--- src/rtl/scratch_pad_read_sequencer.sv ---
// scratch_pad_read_sequencer: streams one layer's rows to the scratch-pad read port and
// tracks BRAM read latency to flag returned rows as valid/last.
module scratch_pad_read_sequencer #(
   parameter int ADDR_W  = 3,
   parameter int LAYER_W = 3,
   parameter int RD_LAT  = 1,
   parameter int CNT_W   = 4
) (
   input  logic               read_clk,
   input  logic               rst,
   input  logic               start,
   input  logic [LAYER_W-1:0] layer,
   input  logic [CNT_W-1:0]   num_rows,
   input  logic [CNT_W-1:0]   num_rep,
   input  logic               stall,
   output logic               rd_en,
   output logic [ADDR_W-1:0]  rd_addr,
   output logic               data_valid,
   output logic               data_last,
   output logic               busy,
   output logic               done
);
   localparam logic [1:0] IDLE = 2'd0, ISSUE = 2'd1, DRAIN = 2'd2, FIN = 2'd3;
   logic [1:0]        state;
   logic [CNT_W-1:0]  rows, reps, row_idx, pass;
   logic [ADDR_W-1:0] base, start_base;
   logic [RD_LAT-1:0] pv, pl;
   logic [RD_LAT:0]   vs, ls;
   logic              row_end, is_last, pipe_next_empty;
   assign start_base = ADDR_W'({layer, 1'b0});
   assign rd_en      = (state == ISSUE) & ~stall;
   assign row_end    = row_idx == rows - CNT_W'(1);
   assign is_last    = row_end & (pass == reps - CNT_W'(1));
   assign vs         = {pv, rd_en};
   assign ls         = {pl, rd_en & is_last};
   assign data_valid = pv[RD_LAT-1] & ~stall;
   assign data_last  = data_valid & pl[RD_LAT-1];
   // FIN is entered on the edge that retires the final row, so done follows data_last directly
   assign pipe_next_empty = stall ? ~|pv : ~|vs[RD_LAT-1:0];
   assign busy = state != IDLE;
   assign done = state == FIN;
   always_ff @(posedge read_clk) begin
      if (rst) begin
         state   <= IDLE;
         rd_addr <= '0;
         base    <= '0;
         pv      <= '0;
         pl      <= '0;
         rows    <= '0;
         reps    <= '0;
         row_idx <= '0;
         pass    <= '0;
      end else begin
         if (!stall) begin
            pv <= vs[RD_LAT-1:0];
            pl <= ls[RD_LAT-1:0];
         end
         case (state)
            IDLE: if (start) begin
               rows    <= num_rows;
               reps    <= (num_rep == '0) ? CNT_W'(1) : num_rep;
               base    <= start_base;
               rd_addr <= start_base;
               row_idx <= '0;
               pass    <= '0;
               state   <= (num_rows == '0) ? FIN : ISSUE;
            end
            ISSUE: if (rd_en) begin
               row_idx <= row_end ? '0 : row_idx + CNT_W'(1);
               pass    <= row_end ? pass + CNT_W'(1) : pass;
               rd_addr <= row_end ? base : rd_addr + ADDR_W'(1);
               state   <= is_last ? DRAIN : ISSUE;
            end
            DRAIN: state <= pipe_next_empty ? FIN : DRAIN;
            default: state <= IDLE;
         endcase
      end
   end
endmodule

--- config.mk ---
export PLATFORM = asap7
export DESIGN_NAME = scratch_pad_read_sequencer
export DESIGN_NICKNAME = d
export VERILOG_FILES = /design/src/rtl/scratch_pad_read_sequencer.sv
export SDC_FILE = /design/constraint.sdc
export NUM_CORES = 1
export LEC_CHECK = 0
export ABC_CLOCK_PERIOD_IN_PS = 545
export BUFFER_PORTS_ARGS = -buffer_cell BUFx2_ASAP7_75t_R
export CAP_MARGIN = 20
export CORE_MARGIN = 1
export CORE_UTILIZATION = 40
export CORNER = TC
export CTS_BUF_LIST = BUFx8_ASAP7_75t_R BUFx16f_ASAP7_75t_R
export DETAILED_ROUTE_END_ITERATION = 10
export GPL_TIMING_DRIVEN = 0
export SLEW_MARGIN = 10
export SYNTH_ARGS = -nofsm -noshare
export SYNTH_HDL_FRONTEND = slang
export SYNTH_SLANG_ARGS = --single-unit
--- constraint.sdc ---
# times in ps, capacitances in fF
create_clock -name read_clk -period 545 [get_ports read_clk]
set_input_delay 27.25 -clock read_clk [delete_from_list [all_inputs] [get_ports read_clk]]
set_output_delay 27.25 -clock read_clk [all_outputs]
set_load 5 [all_outputs]
After elaboration in Yosys (flattened, before gate mapping)
Index checks and enable logic that the tools add are counted.
W data, S select, Z words.
{"block": "classes", "add_sub_neg": 5, "eq_ne": 8, "n_mux": 19, "bitwise": 6, "reduce_logical": 11}
{"cell": "$mux W4", "n": 6}
{"cell": "$pmux W4 S2", "n": 2}
{"cell": "$mux W3", "n": 3}
{"cell": "$add A4 B1 Y4 const B", "n": 2}
{"cell": "$eq A4 B4 Y1", "n": 2}
{"cell": "$logic_not A4 Y1", "n": 2}
{"cell": "$mux W2", "n": 4}
{"cell": "$sub A4 B1 Y4 const B", "n": 2}
{"cell": "$ne A2 B2 Y1 const B", "n": 3}
{"cell": "$pmux W2 S3", "n": 1}
{"cell": "$pmux W3 S2", "n": 1}
{"cell": "$and A1 B1 Y1", "n": 5}
{"cell": "$eq A2 B2 Y1 const B", "n": 2}
{"cell": "$reduce_and A2 Y1", "n": 2}
{"cell": "$reduce_and A4 Y1", "n": 1}
{"cell": "$reduce_bool A2 Y1", "n": 2}
{"cell": "$add A3 B1 Y3 const B", "n": 1}
{"cell": "$reduce_and A3 Y1", "n": 1}
{"cell": "$eq A2 B1 Y1 const B", "n": 1}
{"cell": "$logic_not A1 Y1", "n": 2}
{"cell": "$logic_not A2 Y1", "n": 1}
{"cell": "$mux W1", "n": 2}
{"cell": "$not A1 Y1", "n": 1}
{"block": "word_totals", "ff_bits": 25, "input_bits": 15, "out_inout_bits": 8, "elab_cells": 58}

Depth between registers and ports, before layout
Gate-level depths: netlist of run 1.
{"block": "logic_depth", "depth_word": 6, "ltp_mapped": 7}

Worst setup path before layout of run 1
OpenSTA, ideal clock, no wires.
{"block": "synth_timing", "kind": "register -> register", "from": "register row_idx[2]", "to": "register row_idx[1]", "arrival_ps": 246.5, "required_ps": 524.5, "path_slack_ps": 278.0, "path_stages_with_launch": 7, "n_path_buf": 1, "period_less_slack_ps": 267.0, "cell_sequence": "DFFHQNx1 -> XNOR2x1 -> XNOR2x1 -> OA211x2 -> BUFx6f -> OAI21x1 -> AND4x2"}
{"block": "synth_between", "elab_chain_len": 4}
{"item": "start: declaration", "line": "25", "text": "logic [CNT_W-1:0] rows, reps, row_idx, pass;"}
{"item": "start signal: assignment", "line": "69", "text": "row_idx <= row_end ? '0 : row_idx + CNT_W'(1);"}
{"item": "$eq A4 B4 Y1", "line": "32", "text": "assign row_end = row_idx == rows - CNT_W'(1);"}
{"item": "$mux W4", "line": "69"}
{"item": "$mux W4", "line": "68", "text": "ISSUE: if (rd_en) begin"}
{"item": "$pmux W4 S2", "line": "58", "text": "case (state)"}
Every way passes these cells. The select of a mux whose other input is x is not followed.
A chain may end at the register's enable or synchronous reset.

Worst setup path after layout of run 1
Ends and elaborated chain as after synthesis.

==> results_dict.tcl, run 1 <==
set metrics [dict create \
    status "finished clean" \
    p_leak_nw 22.2 \
    htreeDepth 1 \
    via_per_inst 6.57 \
    crit_top_cell "XNOR2x1" \
    finClkSkew_ps 2.10 \
    fmax_ghz 3.53 \
    cp.depth 6 \
    cp_max_fo 10 \
    powerDensity_nw_per_um2 5460 \
    period_minus_slack_ps 283 \
    cts_resized 0 \
    drtIter0Drc 29 \
    cts_buffers 3 \
    core_region_area_um2 54.3 \
    hold_buffers 0 \
    cpPeakStageDelay_ps 70 \
    wl_m3_um 211 \
    finalCritPeriodShare_pct 52.0 \
    grt_overflow 0 \
    grt_max_degree 14 \
    dp_hpwl_um 330 \
    vdd_drop_max_v 0.00129 \
    cts-root-buf "BUFx8" \
    clock_path_buffers 2 \
    dieArea_um2 90.4 \
    reg2reg_slack_ps 262 \
    maxCapViolations 0 \
    rows 27 \
    num_vias 1643 \
    slew_violations 0 \
    cts_setup_buffers 0 \
    critPathCaptureType "flop" \
    cts_tree "done" \
    place.gp.congestion 0.513 \
    final_util_pct 48.0 \
    ys_warn_count 1 \
    critical_path_class "flop to flop" \
    wl_m2_um 170 \
    syn_inst 173 \
    cp.arrival_ps 319 \
    rsz0062_at_grt "false" \
    initial_utilization_pct 41.5 \
    critical_path_buf_inv_count 1 \
    first_pass_iters 4 \
    grt_usage_pct 6.13 \
    port_buffers 19 \
    crit_start "row_idx[2]" \
    cp-start-kind "flop" \
    relSlewSlack_pct 72.6 \
    r2r-start "row_idx[2]" \
    r2r_cells 6 \
    synth-seq-area-share_pct 32.3 \
    totalWireLength_um 427 \
    hp-start "rst" \
    tightest_slew_ps 87.6 \
    syn-cell-area_um2 22.5 \
    critical_path.cell_chain "XNOR2x1 -> XNOR2x1 -> OA211x2 -> BUFx6f -> OAI21x1 -> AND4x2" \
    ys_seq_elements 25 \
    synth_cell_type_count 36 \
    wl_per_cell_um 1.71 \
    drtAntennaViolNets 0 \
    drc 0 \
    clk_pin_slew_ps 17 \
    hold_violations 0 \
    wl_m4_um 32 \
    grt_pass1_wl_um 700 \
    setup_viol 0 \
    crit_end "row_idx[1]" \
    antennaDiodeCount 0 \
    ios 23 \
    critical-path-top-delay-family "compound AO/OA/AOI/OAI gates" \
    finalSetupTns_ps 0 \
    required_ps 580 \
    clock-sinks 25 \
    fp.dieH_um 9.51 \
    syn2layout_area_growth_pct 15.7 \
    reg2reg_to "row_idx[1]" \
    die_w_um 9.51 \
    drive_above_1_share_pct 42.3 \
    avgSynthCellArea_um2 0.130 \
    synth_nets 188 \
    finish.net_count 212 \
    min_path_type "primary input to flop" \
    grt_pass1_vias 1555 \
    slowest_stage "DFFHQNx1" \
    clk_latency_ps 46 \
]
cell usage after synthesis (all sizes together):
cell / number / area (um^2)
OAI21: 8 / 0.933
NOR3: 3 / 0.481
AO32: 1 / 0.117
OR4: 3 / 0.306
OR2: 4 / 0.350
OA21: 7 / 0.714
OR5: 1 / 0.117
XNOR2: 8 / 1.34
NAND3: 1 / 0.160
AND4: 3 / 0.321
OA31: 2 / 0.437
AOI21: 1 / 0.117
NAND2: 11 / 1.02
NOR2: 8 / 0.700
OR3: 6 / 0.525
AOI211: 3 / 0.525
INV: 19 / 0.875
AO21: 8 / 0.714
OA211: 14 / 1.63
BUF: 12 / 1.17
XOR2: 4 / 0.642
AND2: 5 / 0.496
AO33: 2 / 0.292
DFFHQN: 25 / 7.29
AND3: 14 / 1.27
report_power, final:
part | internal, mW | total [mW] | leakage [nW] | switching (mW)
clock | 0.0192 | 0.0361 | 0.742 | 0.0169
sequential | 0.0600 | 0.0638 | 5.58 | 0.00380
combinational | 0.0210 | 0.0423 | 15.9 | 0.0213
routing by layer:
| metal | up-vias | share of wire [%] | GRT usage (%) |
|---|---|---|---|
| M4 | 17 | 7.5 | 1.79 |
| M5 | 0 | 3.0 | 1.73 |
| M6 | 0 | 0 | 0 |
| M7 | - | 0 | 0 |
| M2 | 897 | 40 | 13.7 |
| M1 | 639 | - | - |
| M3 | 90 | 49 | 12.5 |
logic make-up (layout without fill, tap and decap cells):
kind of cell / Yosys count / in the layout / synth area share, %
buffers and inverters: 31 / 54 / 9.06
AO/OA/AOI/OAI: 46 / 46 / 24.3
AND/OR/NAND/NOR: 59 / 59 / 25.5
XOR/XNOR: 12 / 12 / 8.80
flip-flops: 25 / 25 / 32.3
layout make-up:
type	count	area (um^2)
well taps	54	1.57
inverters	19	0.875
multi-input cells	117	13.2
clock inverters	1	0.0437
repair buffers	19	1.39
clock buffers	3	0.525
fillers	273	28.3
plain buffers	12	1.17
flip-flops and latches	25	7.29
worst min path at each step:
stage	to	slack, ps	cells past startpoint
after CTS	state[0]	10	2
after global placement	reps[0]	61	2
after global routing	state[0]	11	2
after floorplan	base[1]	47	1
after detailed placement	state[0]	61	2
final	state[0]	10	2
placed cells by master (no fill, tap or decap), drive strengths merged, types with 7 or more instances in the layout:
cell type  Yosys  final
AO21           8      8
NAND2         11     11
XNOR2          8      8
NOR2           8      8
AND3          14     14
OA21           7      7
OA211         14     14
DFFHQN        25     25
INV           19     20
OAI21          8      8
BUF           12     34
flip-flops by register name (all words and copies together) (netlist names):
signal	cells
state	2
pv	1
pass	4
pl	1
base	2
rows	4
rd_addr	3
reps	4
row_idx	4
per-stage QoR:
| step | area, um^2 | setup WS, ps | instances | hold slack, ps | total power [mW] |
|---|---|---|---|---|---|
| after floorplan | 22.5 | 278 | 173 | 46.7 | 0.101 |
| after global placement | 25.5 | 258 | 246 | 60.5 | 0.107 |
| after detailed placement | 25.5 | 259 | 246 | 61.1 | 0.108 |
| after CTS | 26.1 | 263 | 250 | 10.1 | 0.143 |
| after global routing | 26.1 | 254 | 250 | 11.0 | 0.146 |
| final | 26.1 | 262 | 250 | 10.2 | 0.142 |
worst reg2reg max path, stage by stage (launching register included):
cell and delay, ps:
DFFHQNx1 70, XNOR2x1 34, XNOR2x1 23, OA211x2 47, BUFx6f 29, OAI21x1 29
AND4x2 42
(Power assumes the default switching activity.)
==> run 2, diff against run 1 <==
--- a/config.mk
+++ b/config.mk
@@ -5,7 +5,7 @@
 export SDC_FILE = /design/constraint.sdc
 export NUM_CORES = 1
 export LEC_CHECK = 0
-export ABC_CLOCK_PERIOD_IN_PS = 545
+export ABC_CLOCK_PERIOD_IN_PS = 230
 export BUFFER_PORTS_ARGS = -buffer_cell BUFx2_ASAP7_75t_R
 export CAP_MARGIN = 20
 export CORE_MARGIN = 1
==> constraint.sdc (replaced) <==
# times in ps, capacitances in fF
create_clock -name read_clk -period 230 [get_ports read_clk]
set_input_delay 11.5 -clock read_clk [delete_from_list [all_inputs] [get_ports read_clk]]
set_output_delay 11.5 -clock read_clk [all_outputs]
set_load 5 [all_outputs]
==> results_dict.tcl, run 2 (synthesized netlist as in run 1, its figures left out) <==
set metrics [dict create \
    drive_above_1_share_pct 49.5 \
    fin_cells 272 \
    fmax_ghz 3.77 \
    grt_overflow 0 \
    ios 23 \
    grt_max_degree 14 \
    rsz0062_at_grt "true" \
    antennaDiodeCount 0 \
    clk_latency_ps 46 \
    finalCritPeriodShare_pct 115 \
    maxCapViolations 0 \
    clock-sinks 25 \
    cp-start-kind "flop" \
    setup_viol 14 \
    min_path_type "primary input to flop" \
    critical_path.cell_chain "XNOR2x1 -> XNOR2x1 -> OA211x2 -> BUFx6f -> OAI21x1 -> AND4x2" \
    cpPeakStageDelay_ps 65 \
    fillCellCount 299 \
    layout_common_cells "BUFx2, DFFHQNx1, INVx1" \
    final_common_cell "BUFx2" \
    relSlewSlack_pct 83.4 \
    dieArea_um2 90.4 \
    critical_path_buf_inv_count 1 \
    num_vias 1689 \
    critical-path-top-delay-family "compound AO/OA/AOI/OAI gates" \
    period_minus_slack_ps 265 \
    grt_usage_pct 6.36 \
    slew_violations 0 \
    fp.dieH_um 9.51 \
    whs_ps 6.59 \
    p_leak_nw 25.5 \
    initial_utilization_pct 41.5 \
    first_pass_iters 2 \
    cp_max_fo 6 \
    required_ps 266 \
    cp.arrival_ps 301 \
    wl_m2_um 184 \
    cts_tree "done" \
    critPathCaptureType "flop" \
    wl_m3_um 215 \
    die_w_um 9.51 \
    final_util_pct 51.7 \
    core_region_area_um2 54.3 \
    cts_buffers 3 \
    tightest_slew_ps 53.1 \
    grt_pass1_wl_um 741 \
    hold_violations 0 \
    critical_path_class "flop to flop" \
    syn2layout_area_growth_pct 24.6 \
    finish.net_count 234 \
    dp_cells 246 \
    clk_pin_slew_ps 18 \
    clock_path_buffers 2 \
    drtIter0Drc 18 \
    rows 27 \
    htreeDepth 1 \
    power_uw 348 \
    drc 0 \
    dp_hpwl_um 327 \
    via_per_inst 6.21 \
    dp_slack_ps -55.5 \
    drtAntennaViolNets 0 \
    violations "setup timing" \
    vdd_drop_max_v 0.00327 \
    setup_slack_ps -35.3 \
    status "finished, violations left" \
    crit_top_cell "XNOR2x1" \
    wl_per_cell_um 1.63 \
    place.gp.congestion 0.511 \
    totalWireLength_um 442 \
    wl_m4_um 30 \
    finClkSkew_ps 2.15 \
    powerDensity_nw_per_um2 12400 \
    port_buffers 19 \
    slowest_stage "DFFHQNx1" \
    grt_pass1_vias 1635 \
    cts-root-buf "BUFx8" \
]
-- run 2: power breakdown --
| part | switching, mW | leakage [nW] | internal [mW] |
|---|---|---|---|
| logic | 0.0535 | 19.2 | 0.0576 |
| registers | 0.00881 | 5.64 | 0.142 |
| clock network | 0.0406 | 0.742 | 0.0455 |
| total | 0.103 | 25.5 | 0.245 |
-- run 2: layer usage --
metal / up-vias / global-route usage [%] / share of wire [%]
M2: 922 / 14.4 / 42
M3: 72 / 13.1 / 49
M1: 682 / - / -
M7: - / 0 / 0
M6: 0 / 0 / 0
M5: 0 / 1.49 / 2.7
M4: 13 / 1.70 / 6.8
-- run 2: final timing paths --
| kind | startpoint | to | slack, ps | cells past startpoint |
|---|---|---|---|---|
| min reg2reg | pl | pl | 71 | 2 |
| max | rows[2] | row_idx[1] | -35 | 6 |
| max reg2reg | rows[2] | row_idx[1] | -35 | 6 |
| min | num_rep[0] | reps[0] | 7 | 4 |
-- run 2: final cells by class --
cell class | instances | area [um^2] | area share (%)
well taps | 54 | 1.57 | 5.60
repair buffers | 42 | 3.40 | 12.1
inverters | 19 | 0.875 | 3.11
multi-input cells | 117 | 13.3 | 47.3
plain buffers | 11 | 1.09 | 3.89
flip-flops and latches | 25 | 7.30 | 26.0
clock inverters | 1 | 0.0437 | 0.156
clock buffers | 3 | 0.525 | 1.87
-- run 2: through the flow --
stage / instance area (um^2) / setup TNS (ps)
after global placement: 25.5 / -594
final: 28.1 / -415
after global routing: 28.1 / -502
after floorplan: 22.5 / -252
after CTS: 27.8 / -459
after detailed placement: 25.5 / -652
-- run 2: tightest hold or removal path: stages --
cell and delay, ps:
BUFx2 15, INVx1 6, AND3x1 23, AOI211x1 10
-- run 2: timing repair --
item / CTS / global route
hold buffers: 11 / 0
pin swaps: 6 / 3
gates resized for setup: 3 / 2
cloned: 0 / 0
setup buffers: 10 / 2
endpoints found under the setup margin: 25 / 25
endpoints found under the hold margin: 12 / 0
==> run 3, diff against run 2 <==
--- a/config.mk
+++ b/config.mk
@@ -8,10 +8,12 @@
 export ABC_CLOCK_PERIOD_IN_PS = 230
 export BUFFER_PORTS_ARGS = -buffer_cell BUFx2_ASAP7_75t_R
 export CAP_MARGIN = 20
+export CORE_ASPECT_RATIO = 1.25
 export CORE_MARGIN = 1
 export CORE_UTILIZATION = 40
 export CORNER = TC
 export CTS_BUF_LIST = BUFx8_ASAP7_75t_R BUFx16f_ASAP7_75t_R
+export CTS_CLUSTER_DIAMETER = 8
 export DETAILED_ROUTE_END_ITERATION = 10
 export GPL_TIMING_DRIVEN = 0
 export SLEW_MARGIN = 10
==> results_dict.tcl, run 3 (synthesized netlist as in run 1, its figures left out) <==
set metrics [dict create \
    design_area_um2 27.9 \
    critPathCaptureType "flop" \
    num_vias 1700 \
    cp.arrival_ps 298 \
    placement.cell_area_um2 25.7 \
    drive_above_1_share_pct 48.8 \
    setup_viol 15 \
    cp_max_fo 6 \
    multiInputGateArea_um2 13.3 \
    powerDensity_nw_per_um2 12400 \
    relSlewSlack_pct 83.8 \
    finClkSkew_ps 2.55 \
    first_pass_iters 2 \
    drtAntennaViolNets 0 \
    totalWireLength_um 463 \
    die_w_um 8.71 \
    final_common_cell "BUFx2" \
    grt_max_degree 14 \
    rsz0062_at_grt "true" \
    min_path_type "primary input to flop" \
    whs_ps 6.20 \
    drc 0 \
    grt_pass1_vias 1641 \
    status "finished, violations left" \
    hold_violations 0 \
    maxCapViolations 0 \
    layout_common_cells "BUFx2, DFFHQNx1, INVx1" \
    dp_cells 252 \
    cts_tree "done" \
    syn2layout_area_growth_pct 23.9 \
    cts_buffers 3 \
    via_per_inst 6.18 \
    slew_violations 0 \
    clock-sinks 25 \
    clock_path_buffers 2 \
    fin_cells 275 \
    required_ps 266 \
    grt_usage_pct 6.43 \
    initial_utilization_pct 41.9 \
    port_buffers 19 \
    fp.dieH_um 10.4 \
    reg2reg_slack_ps -32 \
    drtIter0Drc 35 \
    p_leak_nw 24.9 \
    fmax_ghz 3.82 \
    cts-root-buf "BUFx8" \
    critical_path_class "flop to flop" \
    grt_pass1_wl_um 751 \
    violations "setup timing" \
    register_area_um2 7.30 \
    htreeDepth 1 \
    wl_per_cell_um 1.68 \
    tightest_slew_ps 51.8 \
    ios 23 \
    grt_overflow 0 \
    setup_slack_ps -31.8 \
    vdd_drop_max_v 0.00329 \
    place.gp.congestion 0.499 \
    core_region_area_um2 53.8 \
    finish.net_count 231 \
    finalCritPeriodShare_pct 114 \
    period_minus_slack_ps 262 \
    clk_latency_ps 47 \
    finalSetupTns_ps -370 \
    dieArea_um2 90.6 \
    antennaDiodeCount 0 \
    final_util_pct 51.9 \
    rows 30 \
    dp_hpwl_um 339 \
    clk_pin_slew_ps 19 \
    fillCellCount 277 \
    cp-start-kind "flop" \
]
[run 3: cell types whose count changed in the layout (fill, tap and decap cells not counted), sizes merged]
cell	before	now
BUF	56	53
[run 3: routing by layer]
metal	vias to the layer above	track usage, %	wire length (um)
M6	0	0	0
M7	-	0	0
M4	14	1.53	29
M1	677	-	-
M2	922	13.1	170
M3	87	14.1	245
M5	0	2.36	17
[run 3: layout make-up]
| class | instances | area share, % |
|---|---|---|
| Sequential cell | 25 | 26.1 |
| Clock inverter | 1 | 0.157 |
| Timing Repair Buffer | 39 | 11.0 |
| Multi-Input combinational cell | 117 | 47.5 |
| Clock buffer | 3 | 1.88 |
| Tap cell | 60 | 6.26 |
| Inverter | 19 | 3.13 |
| Buffer | 11 | 3.91 |
[run 3: stage by stage]
step                setup slack, ps  total power, mW
finish                        -31.8            0.347
global placement              -52.5            0.254
detailed placement            -52.0            0.256
global route                  -39.1            0.356
CTS                           -32.9            0.347
floorplan                     -33.6            0.240
[run 3: repair_timing]
| action | in CTS | in global routing |
|---|---|---|
| resized for setup | 3 | 2 |
| setup buffers | 7 | 1 |
| cloned | 1 | 0 |
| hold endpoints to repair | 12 | 0 |
| pin swaps | 7 | 2 |
| endpoints found under the setup margin | 25 | 25 |
| hold buffers | 11 | 0 |
[run 3: path summary, 6_finish.rpt]
check,startpoint,endpoint,depth (start not counted)
min reg2reg,pl,pl,2
max reg2reg,rows[2],row_idx[1],6
min,num_rep[0],reps[0],4
max,rows[2],row_idx[1],6
[run 3: power breakdown]
part | internal, mW | switching (mW) | total, mW
clock | 0.0455 | 0.0425 | 0.0880
sequential | 0.142 | 0.00877 | 0.151
combinational | 0.0553 | 0.0528 | 0.108
total | 0.243 | 0.104 | 0.347
[run 3: critical path: stages (launching register included)]
cell	delay (ps)
DFFHQNx1	64
XNOR2x1	31
XNOR2x1	22
OA211x2	45
BUFx6f	23
OAI21x1	25
AND4x2	39
